$ cat src/rtl/hazard_stall_ctrl_pkg.sv
// Shared encodings for the semiMIPS hazard/stall controller: FSM states and
// the opcode/funct values the instruction classifier looks for.
package hazard_stall_ctrl_pkg;

   typedef enum logic {
      RUN    = 1'b0,
      MDWAIT = 1'b1
   } state_e;

   localparam logic [5:0] OP_RTYPE = 6'h00;
   localparam logic [5:0] OP_BEQ   = 6'h04;
   localparam logic [5:0] OP_BNE   = 6'h05;
   localparam logic [5:0] OP_SW    = 6'h2B;

   localparam logic [5:0] FN_MULT  = 6'h18;
   localparam logic [5:0] FN_MULTU = 6'h19;
   localparam logic [5:0] FN_DIV   = 6'h1A;
   localparam logic [5:0] FN_DIVU  = 6'h1B;
   localparam logic [5:0] FN_MFHI  = 6'h10;
   localparam logic [5:0] FN_MFLO  = 6'h12;

endpackage

$ cat src/rtl/hazard_stall_ctrl_if.sv
// Pipeline-side bundle of the hazard controller: IF/ID and ID/EX hazard
// inputs from the datapath and the enables/flushes sent back to it.
interface hazard_stall_ctrl_if #(
   parameter int STALL_W = 16
);
   logic [31:0]        ifidins;
   logic               idexmemrd;
   logic [4:0]         idexrt;
   logic               exbrtaken;
   logic               pcwr;
   logic               ifidwr;
   logic               ifidflush;
   logic               idexflush;
   logic               mdstart;
   logic               mdbusy;
   logic [STALL_W-1:0] stallcnt;

   // Datapath side: presents pipeline state, consumes the controls.
   modport master (
      output ifidins, idexmemrd, idexrt, exbrtaken,
      input  pcwr, ifidwr, ifidflush, idexflush, mdstart, mdbusy, stallcnt
   );

   // Controller side.
   modport slave (
      input  ifidins, idexmemrd, idexrt, exbrtaken,
      output pcwr, ifidwr, ifidflush, idexflush, mdstart, mdbusy, stallcnt
   );
endinterface

$ cat src/rtl/hazard_stall_ctrl_ins_class_decode.sv
// Combinational classifier for the instruction sitting in IF/ID: register
// fields plus the few instruction classes that matter for hazard detection.
module ins_class_decode
   import hazard_stall_ctrl_pkg::*;
(
   input  logic [31:0] ins_i,
   output logic [4:0]  rs_o,
   output logic [4:0]  rt_o,
   output logic        usesrt_o,
   output logic        md_o,
   output logic        mfhilo_o
);
   logic [5:0] op;
   logic [5:0] fn;
   logic       unused_fields;

   assign op = ins_i[31:26];
   assign fn = ins_i[5:0];
   assign rs_o = ins_i[25:21];
   assign rt_o = ins_i[20:16];
   // rd/shamt/immediate bits carry no hazard information here.
   assign unused_fields = ^ins_i[15:6];

   // Class flags: rt is a source only for R-type, beq/bne and sw.
   always_comb begin
      usesrt_o = (op == OP_RTYPE) || (op == OP_BEQ) || (op == OP_BNE) || (op == OP_SW);
      md_o     = (op == OP_RTYPE) &&
                 ((fn == FN_MULT) || (fn == FN_MULTU) || (fn == FN_DIV) || (fn == FN_DIVU));
      mfhilo_o = (op == OP_RTYPE) && ((fn == FN_MFHI) || (fn == FN_MFLO));
   end
endmodule

$ cat src/rtl/hazard_stall_ctrl.sv
// Hazard sequencing for the 5-stage semiMIPS pipeline: load-use bubble,
// mult/div busy window, taken-branch flush, and a saturating stall counter.
module hazard_stall_ctrl
   import hazard_stall_ctrl_pkg::*;
#(
   parameter int MD_LATENCY = 32,
   parameter int STALL_W    = 16
) (
   input logic                 clk,
   input logic                 rst,
   hazard_stall_ctrl_if.slave  bus
);
   localparam logic [7:0] MD_INIT = 8'(MD_LATENCY - 1);

   state_e             state_q, state_d;
   logic [7:0]         mdcnt_q, mdcnt_d;
   logic [STALL_W-1:0] stallcnt_q, stallcnt_d;

   logic [4:0] rs, rt;
   logic       usesrt, md, mfhilo;
   logic       loaduse, stall;
   logic       pcwr, ifidwr, ifidflush, idexflush, mdstart;

   ins_class_decode u_dec (
      .ins_i    (bus.ifidins),
      .rs_o     (rs),
      .rt_o     (rt),
      .usesrt_o (usesrt),
      .md_o     (md),
      .mfhilo_o (mfhilo)
   );

   // Hazard detection: a load into a register read by ID, or an md/mfhi/mflo
   // in ID while the unit is still busy.
   always_comb begin
      loaduse = bus.idexmemrd && (bus.idexrt != 5'd0) &&
                ((bus.idexrt == rs) || (usesrt && (bus.idexrt == rt)));
      stall   = loaduse || ((state_q == MDWAIT) && (md || mfhilo));
   end

   // Pipeline controls by priority: reset, taken branch, stall, normal flow.
   // The branch wins over a stall because the ID instruction is discarded.
   always_comb begin
      pcwr      = 1'b1;
      ifidwr    = 1'b1;
      ifidflush = 1'b0;
      idexflush = 1'b0;
      mdstart   = 1'b0;
      if (rst) begin
         pcwr      = 1'b0;
         ifidwr    = 1'b0;
         ifidflush = 1'b1;
         idexflush = 1'b1;
      end else if (bus.exbrtaken) begin
         ifidflush = 1'b1;
         idexflush = 1'b1;
      end else if (stall) begin
         pcwr      = 1'b0;
         ifidwr    = 1'b0;
         idexflush = 1'b1;
      end else begin
         mdstart   = md && (state_q == RUN);
      end
   end

   // Busy-window sequencing and stall accounting. A branch in EX never ends
   // the window: the issued mult/div is older than the branch.
   always_comb begin
      state_d    = state_q;
      mdcnt_d    = mdcnt_q;
      stallcnt_d = stallcnt_q;
      case (state_q)
         RUN: begin
            if (mdstart) begin
               state_d = MDWAIT;
               mdcnt_d = MD_INIT;
            end
         end
         MDWAIT: begin
            mdcnt_d = mdcnt_q - 8'd1;
            if (mdcnt_q == 8'd1) begin
               state_d = RUN;
            end
         end
         default: state_d = RUN;
      endcase
      if (!pcwr && (stallcnt_q != '1)) begin
         stallcnt_d = stallcnt_q + 1'b1;
      end
   end

   // State registers; reset abandons any in-flight mult/div window.
   always_ff @(posedge clk) begin
      if (rst) begin
         state_q    <= RUN;
         mdcnt_q    <= 8'd0;
         stallcnt_q <= '0;
      end else begin
         state_q    <= state_d;
         mdcnt_q    <= mdcnt_d;
         stallcnt_q <= stallcnt_d;
      end
   end

   assign bus.pcwr      = pcwr;
   assign bus.ifidwr    = ifidwr;
   assign bus.ifidflush = ifidflush;
   assign bus.idexflush = idexflush;
   assign bus.mdstart   = mdstart;
   assign bus.mdbusy    = !rst && (state_q == MDWAIT);
   assign bus.stallcnt  = stallcnt_q;
endmodule

$ cat src/flat_wrapper.sv
// flat-port wrapper written by rule: the top's interface ports become plain ports
module hazard_stall_ctrl_flat import hazard_stall_ctrl_pkg::*;
#(
   parameter int MD_LATENCY = 32,
   parameter int STALL_W    = 16
)
  (clk, rst, bus_ifidins, bus_idexmemrd, bus_idexrt, bus_exbrtaken, bus_pcwr, bus_ifidwr, bus_ifidflush, bus_idexflush, bus_mdstart, bus_mdbusy, bus_stallcnt);
  hazard_stall_ctrl_if #(.STALL_W(STALL_W)) bus_i ();
  input logic clk;
  input logic rst;
  input wire logic [$bits(bus_i.ifidins)-1:0] bus_ifidins;
  input wire logic [$bits(bus_i.idexmemrd)-1:0] bus_idexmemrd;
  input wire logic [$bits(bus_i.idexrt)-1:0] bus_idexrt;
  input wire logic [$bits(bus_i.exbrtaken)-1:0] bus_exbrtaken;
  output wire logic [$bits(bus_i.pcwr)-1:0] bus_pcwr;
  output wire logic [$bits(bus_i.ifidwr)-1:0] bus_ifidwr;
  output wire logic [$bits(bus_i.ifidflush)-1:0] bus_ifidflush;
  output wire logic [$bits(bus_i.idexflush)-1:0] bus_idexflush;
  output wire logic [$bits(bus_i.mdstart)-1:0] bus_mdstart;
  output wire logic [$bits(bus_i.mdbusy)-1:0] bus_mdbusy;
  output wire logic [$bits(bus_i.stallcnt)-1:0] bus_stallcnt;
  assign bus_i.ifidins = bus_ifidins;
  assign bus_i.idexmemrd = bus_idexmemrd;
  assign bus_i.idexrt = bus_idexrt;
  assign bus_i.exbrtaken = bus_exbrtaken;
  assign bus_pcwr = bus_i.pcwr;
  assign bus_ifidwr = bus_i.ifidwr;
  assign bus_ifidflush = bus_i.ifidflush;
  assign bus_idexflush = bus_i.idexflush;
  assign bus_mdstart = bus_i.mdstart;
  assign bus_mdbusy = bus_i.mdbusy;
  assign bus_stallcnt = bus_i.stallcnt;
  hazard_stall_ctrl #(.MD_LATENCY(MD_LATENCY), .STALL_W(STALL_W)) u_core (.clk(clk), .rst(rst), .bus(bus_i));
endmodule
$ cat config.mk
export PLATFORM = ihp-sg13g2
export DESIGN_NAME = hazard_stall_ctrl_flat
export DESIGN_NICKNAME = d
export VERILOG_FILES = /design/src/rtl/hazard_stall_ctrl_pkg.sv /design/src/rtl/hazard_stall_ctrl_if.sv /design/src/rtl/hazard_stall_ctrl_ins_class_decode.sv /design/src/rtl/hazard_stall_ctrl.sv /design/src/flat_wrapper.sv
export SDC_FILE = /design/constraint.sdc
export NUM_CORES = 1
export LEC_CHECK = 0
export ABC_AREA = 1
export BUFFER_PORTS_ARGS = -buffer_cell sg13g2_buf_4
export CAP_MARGIN = 20
export CORE_MARGIN = 22
export CORE_UTILIZATION = 57
export CTS_BUF_LIST = sg13g2_buf_4
export CTS_CLUSTER_SIZE = 4
export DETAILED_ROUTE_END_ITERATION = 10
export PLACE_DENSITY = 0.9
export SLEW_MARGIN = 10
export SYNTH_ARGS = -nofsm -noshare
export SYNTH_HDL_FRONTEND = slang
export SYNTH_SLANG_ARGS = --single-unit
export TNS_END_PERCENT = 10
$ cat constraint.sdc
create_clock -name clk -period 3.2 [get_ports clk]
set_input_delay 0.16 -clock clk [delete_from_list [all_inputs] [get_ports clk]]
set_output_delay 0.16 -clock clk [all_outputs]
set_load 0.01 [all_outputs]
# Word-level counts from Yosys, hierarchy flattened
# Index checks and enable logic that the tools add are counted.
[word_totals] ff_bits=25 in_bits=41 out_inout_bits=22 word_cells=59
[classes] addsub=2 eq_ne=14 n_mux=16 bitwise=1 reduce_logical=23
[op_table] operator="6-bit by 5-bit equality test with 1-bit output, second input constant" count=6
[op_table] operator="16-bit by 1-bit adder with 16-bit output, second input constant" count=1
[op_table] operator="16-bit inequality test, second input constant" count=1
[op_table] operator="8-bit case mux with 2 select lines" count=1
[op_table] operator="1-bit two-way mux" count=13
[op_table] operator="6-bit by 3-bit equality test with 1-bit output, second input constant" count=2
[op_table] operator="5-bit equality test" count=2
[op_table] operator="1-bit logical OR" count=10
[op_table] operator="1-bit logical AND" count=9
[op_table] operator="8-bit by 1-bit equality test with 1-bit output, second input constant" count=1
[op_table] operator="8-bit two-way mux" count=1
[op_table] operator="8-bit by 1-bit subtractor with 8-bit output, second input constant" count=1
[op_table] operator="6-bit equality test, second input constant" count=1
[op_table] operator="6-bit zero test" count=1
[op_table] operator="5-bit nonzero test" count=1
[op_table] operator="1-bit zero test" count=2
[op_table] operator="2-bit inequality test, second input constant" count=1
[op_table] operator="1-bit case mux with 2 select lines" count=1
[op_table] operator="1-bit NOT" count=1

# Longest topological paths before layout
# Gate-level depths: netlist of the first run.
[depth] word_depth=13 ltp_mapped=14

# By module
# From an unflattened synthesis of the first run, not the netlist that was laid out.
[unflattened] hier_cells=247 hier_area_um2=3146.2
[modules_own_cells] mod="hazard_stall_ctrl" n_inst=1 cells_each=217 area_each_um2=2890.3 seq_area_each_um2=1224.7
[modules_own_cells] mod="ins_class_decode" n_inst=1 cells_each=30 area_each_um2=255.8 seq_area_each_um2=0.0

# Least setup slack after synthesis of the first run
# Ideal clock, no wire load.
[synth_path] kind="reg2reg" from="reg u_core.stallcnt_q[1], in the netlist u_core.bus.stallcnt[1]" to="reg u_core.stallcnt_q[7], in the netlist u_core.bus.stallcnt[7]" arrival_time_ns=1.406 required_time_ns=3.080 slack_ns=1.674 stages_incl_launch_ff=13 path_buffers=2 path_cell_list="dfrbpq_1 nand2_2 nor3_2 nand4_1 nor3_2 nand4_1 nor3_2 nand3_1 buf_4 buf_16 nand3_1 nand2_2 nor2_2"
[synth_via] elab_chain_len=2
[synth_lines] element="start, declared" line="hazard_stall_ctrl.sv:17" text="logic [STALL_W-1:0] stallcnt_q, stallcnt_d;"
[synth_lines] element="start signal, assigned" line="hazard_stall_ctrl.sv:101" text="stallcnt_q <= stallcnt_d;"
[synth_lines] element="parallel branches: the longest is 2 deep, another holds 16-bit by 1-bit adder with 16-bit output"
# Parallel ways; which one is timed is not known.
# A chain may end at the register's enable or synchronous reset.

# Worst setup path in the final report of the first run
[layout_path] from="reg u_core.stallcnt_q[1], in the netlist u_core.bus.stallcnt[1]" to="reg u_core.stallcnt_q[8], in the netlist u_core.bus.stallcnt[8]"
# The elaborated chain is that of the path after synthesis.

==> results.tsv, run 1 <==
stage	metric	value	unit
cts	post-CTS setup buffer count	0	
timing	Worst slew margin	89.4	%
critical_path	crit path DAT	2060	ps
timing	fin worst setup slack	1230	ps
critical_path	WS Path Type	flop to flop	
layout	final core utilization	79.9	%
critical_path	WP data required	3280	ps
critical_path	Slowest cell on crit path	nand4_1	
floorplanning	die area	13500	µm²
timing	RSZ-0062 raised after global routing	no	
floorplanning	Die Y	116	µm
cts	clock buffer depth	2	
route	DRT Wirelength	6050	µm
route	Via density	5.23	
cts	CTS Root Cell	buf_4	
flow_run	Max-Cap Viols	0	
power_and_ir_drop	Max VDD drop	1.27	mV
logic_synthesis	area leader, netlist	dfrbpq_1	
critical_path	Worst path max stage delay	250	ps
logic_synthesis	sequential share of the synthesized area	41.3	%
power_and_ir_drop	PwrDens	159	nW/µm²
timing	Slew @ Worst Pin	265	ps
power_and_ir_drop	Tot Pwr	621	µW
route	DRC	0	
layout	storage element area	1220	µm²
critical_path	Most Frequent Cell on Critical Path	nor3_2	
route	Routed WL per cell	20.2	µm
route	drt pass-1 iters	4	
logic_synthesis	ys flop type	dfrbpq_1	
layout	fillcell total	231	
floorplanning	Starting Density	60.5	%
cts	cts hold-fix bufs	0	
route	final antenna-violating net count	0	
logic_synthesis	largest cells by area after synthesis	dfrbpq_1 (41%), nand2_1 (8.3%), a21oi_1 (7.3%)	
route	DRT iter0 DRCs	44	
logic_synthesis	synth cell count leaders	nand2_1 (34), inv_1 (27), dfrbpq_1 (25)	
placed_design	HPWL Detailed	5020	µm
placed_design	PortBufs	51	
cts	CTS resizes	0	
timing	Setup TNS	0	ps
logic_synthesis	Syn Area/Cell	13.7	µm²
timing	max-fanout violation count	0	
logic_synthesis	Synth top area share	41.3	%
critical_path	critical-path maximum fanout	7	
critical_path	Setup crit start kind	flop	
critical_path	Critical Path Sink Type	flop	
layout	Nets	340	
timing	Finish-stage setup viols	0	
grt	vias in the first global route	1650	
floorplanning	core area	4900	µm²
grt	largest net degree at the start of global routing	9	
power_and_ir_drop	Leakage	83.3	nW
floorplanning	n_taps	0	
critical_path	CP delay by family, top	simple AND/OR/NAND/NOR gates	
critical_path	Buf+Inv Stages, Crit Path	2	
placed_design	Cells after DPL	292	
logic_synthesis	Syn. warnings	1	
floorplanning	placement row count	18	
logic_synthesis	synthesized netlist cell count	217	
timing	Final Hold Viols	0	
layout	area grow syn2layout	32.1	%
cts	CTS tree	built	
worst_hold_path	Hold Path Class	primary input to flop	
grt	initial antenna violation count	0	
logic_synthesis	cell with the most instances after synthesis	nand2_1	
timing	Final period util	61.7	%
grt	GRT overflow	0	
logic_synthesis	Yosys reg bits	25	
timing	Pins Over Slew Limit	0	
placed_design	DP Worst Slack	1280	ps
layout	Non-Filler Instances	300	
cts	later-pin clock latency in the skew report	200	ps
floorplanning	die width	116	µm
layout	fraction of layout cells with a size suffix above 1	23.0	%
outcome	outcome	complete, no violations	
floorplanning	io pins	63	
cts	Clock transition at path regs	50	ps
timing	f_max	507	MHz
logic_synthesis	library cells used by synthesis	31	
route	DR vias	1568	
cts	clk sinks	25	
cts	TritonCTS buffer count	5	
critical_path	crit-path cells	nand2_2 > nor3_2 > nand4_1 > nor3_2 > nand4_1 > nor3_2 > nand3_1 > buf_1 > nand2_2 > inv_1 > nor2_1 > nor2_1	
layout	area of the multi-input gates	1470	µm²
layout	Ant. Diodes	0	
logic_synthesis	Syn Std Cell Area	2960	µm²
timing	clk_skew	4.97	ps
grt	first-pass GRT wire length	9960	µm
timing	min Tclk post-route	1970	ps
cts	# H-tree levels	2	
grt	GRT Total Usage	6.55	%
placed_design	routability cong.	0.577	
## stage by stage
step,hold WS (ps),cell area [µm²]
finish,262,3920
global route,263,3920
CTS,251,3920
detailed placement,307,3830
global placement,299,3830
floorplan,284,3140
## routing by layer
| metal | wire length [µm] | up-vias | track usage (%) | share of wire [%] |
|---|---|---|---|---|
| Metal5 | 0 | - | 0 | 0 |
| Metal4 | 65 | 0 | 0 | 1.1 |
| Metal2 | 3110 | 685 | 15.6 | 51 |
| Metal3 | 2870 | 18 | 11.1 | 47 |
| Metal1 | - | 865 | - | - |
## area by class of cell
type | instances | share of cell area (%)
clock inverter | 3 | 0.417
inverter | 29 | 4.22
sequential | 25 | 31.3
clock buffer | 5 | 1.85
timing repair buffer | 57 | 20.0
tie | 25 | 4.63
multi-input combinational | 156 | 37.6
## tightest hold or removal path: cells and delay by family
kind	cells	cell delay (ps)
buffers and inverters	2	170
AO/OA/AOI/OAI	2	90
## cells in the final DEF, fill, tap and decap left out, drive strengths merged, types with 2 or more instances in the layout
cell,instances
xnor2,13
a21oi,26
o21ai,6
nand3,17
buf,62
nand2b,4
xor2,2
nand4,4
nand2,39
inv,32
nor3,11
tiehi,25
nor2,24
a21o,2
dfrbpq,25
## final timing paths
kind                     startpoint  slack, ps                      to  cells after the start
min                             rst        260       u_core.mdcnt_q[6]                      4
min reg2reg       u_core.mdcnt_q[6]        320       u_core.mdcnt_q[6]                      2
max          u_core.bus.stallcnt[1]       1230  u_core.bus.stallcnt[8]                     12
max reg2reg  u_core.bus.stallcnt[1]       1230  u_core.bus.stallcnt[8]                     12
## logic make-up (layout without fill, tap and decap cells)
family / Yosys count / after routing / synth area share (%)
simple gates: 106 / 106 / 30.8
compound gates: 35 / 35 / 11.5
buf+inv: 35 / 94 / 8.81
flops: 25 / 25 / 41.3
xor+xnor: 15 / 15 / 7.34
other cells: 1 / 25 / 0.245
## flip-flops by register name, indices dropped and copies added, names as in the netlist
| register | cells |
|---|---|
| u_core.bus.stallcnt | 16 |
| u_core.mdcnt_q | 8 |
| u_core.state_q | 1 |
## power breakdown
part | total, mW | internal [mW] | switching (mW)
clock | 0.130 | 0.0606 | 0.0693
combinational | 0.0628 | 0.0338 | 0.0289
sequential | 0.428 | 0.425 | 0.00307
total | 0.621 | 0.520 | 0.101
(Power assumes the default switching activity.)
==> run 2: changes to the inputs <==
Settings changed: CORE_UTILIZATION 57 to 53, PLACE_DENSITY 0.9 to 0.84.
Clock period 3.2 ns to 1.85 ns, I/O delays scaled along.
==> results.tsv, run 2 (synthesis gave the netlist of run 1 again) <==
stage	metric	value	unit
outcome	outcome	complete, no violations	
cts	# H-tree levels	2	
power_and_ir_drop	PwrDens	271	nW/µm²
critical_path	WS Path Type	flop to flop	
floorplanning	n_taps	0	
placed_design	Cells after DPL	295	
floorplanning	Starting Density	55.5	%
floorplanning	die area	14100	µm²
power_and_ir_drop	NetSw	169	µW
layout	Non-Filler Instances	303	
floorplanning	core area	5340	µm²
timing	RSZ-0062 raised after global routing	no	
layout	Nets	343	
floorplanning	placement row count	19	
power_and_ir_drop	Max VDD drop	4.25	mV
timing	Setup TNS	0	ps
timing	Pins Over Slew Limit	0	
cts	clock buffer depth	2	
critical_path	WP data required	1920	ps
placed_design	HPWL Detailed	5080	µm
layout	commonest cells after routing, fill and taps aside	buf_4 (56), nand2_1 (34), inv_1 (30)	
cts	CTS tree	built	
grt	vias in the first global route	1628	
power_and_ir_drop	combinational share of power	10.0	%
timing	Worst slew margin	88.8	%
route	Via density	5.05	
layout	flip-flop count of the largest register after layout	16	
route	final antenna-violating net count	0	
power_and_ir_drop	Leakage	110	nW
cts	TritonCTS buffer count	5	
grt	GRT overflow	0	
layout	fraction of layout cells with a size suffix above 1	22.8	%
critical_path	internal reg-to-reg setup slack	190	ps
layout	Ant. Diodes	0	
floorplanning	io pins	63	
grt	first-pass GRT wire length	10000	µm
critical_path	Setup crit start kind	flop	
critical_path	crit path DAT	1730	ps
grt	largest net degree at the start of global routing	9	
route	DRC	0	
cts	CTS Root Cell	buf_4	
route	DR vias	1530	
route	DRT Wirelength	6010	µm
route	Routed WL per cell	19.8	µm
timing	clk_skew	5.50	ps
placed_design	routability cong.	0.598	
flow_run	Max-Cap Viols	0	
placed_design	PortBufs	51	
timing	Slew @ Worst Pin	281	ps
cts	post-CTS setup buffer count	0	
layout	area grow syn2layout	32.8	%
layout	most common cell after layout, fill and taps aside	buf_4	
cts	CTS resizes	0	
floorplanning	Die Y	119	µm
power_and_ir_drop	clock power share	20.6	%
cts	later-pin clock latency in the skew report	190	ps
timing	Final Hold Viols	0	
timing	fin worst setup slack	192	ps
timing	min Tclk post-route	1660	ps
power_and_ir_drop	Internal	899	µW
cts	clk sinks	25	
placed_design	Area after DPL	3850	µm²
worst_hold_path	Hold Path Class	primary input to flop	
power_and_ir_drop	Switching Share	15.8	%
route	DRT iter0 DRCs	48	
timing	Finish-stage setup viols	0	
route	drt pass-1 iters	4	
cts	cts hold-fix bufs	0	
timing	f_max	603	MHz
placed_design	DP Worst Slack	215	ps
grt	initial antenna violation count	0	
critical_path	critical-path maximum fanout	8	
layout	design area	3940	µm²
grt	GRT Total Usage	6.39	%
power_and_ir_drop	Flop pwr share	69.3	%
critical_path	Critical Path Sink Type	flop	
cts	Clock transition at path regs	50	ps
timing	Final period util	89.6	%
timing	max-fanout violation count	0	
floorplanning	die width	119	µm
[run 2: cell types whose count changed in the layout (fill, tap and decap cells not counted)]
| cell | before | now |
|---|---|---|
| buf_1 | 6 | 9 |
[run 2: per-stage QoR]
stage               hold WS [ps]  power (mW)  utilization (%)
global placement             259       0.855             72.0
finish                      52.9        1.07             73.7
global route                53.2        1.10             73.7
floorplan                    267       0.798                -
CTS                         51.9        1.08             73.7
detailed placement           258       0.858             72.0
[run 2: path summary, 6_finish.rpt]
| path | startpoint | end | depth (start not counted) |
|---|---|---|---|
| worst max register to register | u_core.bus.stallcnt[1] | u_core.bus.stallcnt[10] | 11 |
| worst max-delay path | u_core.bus.stallcnt[1] | u_core.bus.stallcnt[10] | 11 |
| worst min register to register | u_core.bus.stallcnt[2] | u_core.bus.stallcnt[2] | 2 |
| worst min-delay path | rst | u_core.mdcnt_q[5] | 2 |
[run 2: worst max-delay path: stages, from the launching register on]
cell	delay [ps]
dfrbpq_1	210
nand2_2	80
nor3_2	110
nand4_1	190
nor3_2	130
nand4_1	180
nor3_2	120
nand3_1	100
buf_1	160
buf_1	130
nand3_1	50
a21oi_1	70
[run 2: metal layers]
metal,global-route usage (%),wire [µm],vias up
Metal5,0,0,-
Metal4,0,49,0
Metal3,10.3,2780,10
Metal2,16.0,3180,649
Metal1,-,-,871
[run 2: cell type report]
| cell class | count | area [µm²] |
|---|---|---|
| multi-input combinational | 156 | 1470 |
| timing repair buffer | 60 | 806 |
| sequential | 25 | 1220 |
| inverter | 29 | 165 |
| clock buffer | 5 | 72.6 |
| fill | 257 | 1410 |
| tie | 25 | 181 |
| clock inverter | 3 | 16.3 |
[run 2: power by group through the flow]
stage          Combinational [mW]  Sequential (mW)  Clock (mW)
5_1_grt                     0.120            0.740       0.243
4_1_cts                     0.108            0.740       0.227
6_report                    0.107            0.741       0.220
2_1_floorplan              0.0471            0.751           0
3_3_place_gp                0.105            0.750           0
3_5_place_dp                0.107            0.751           0
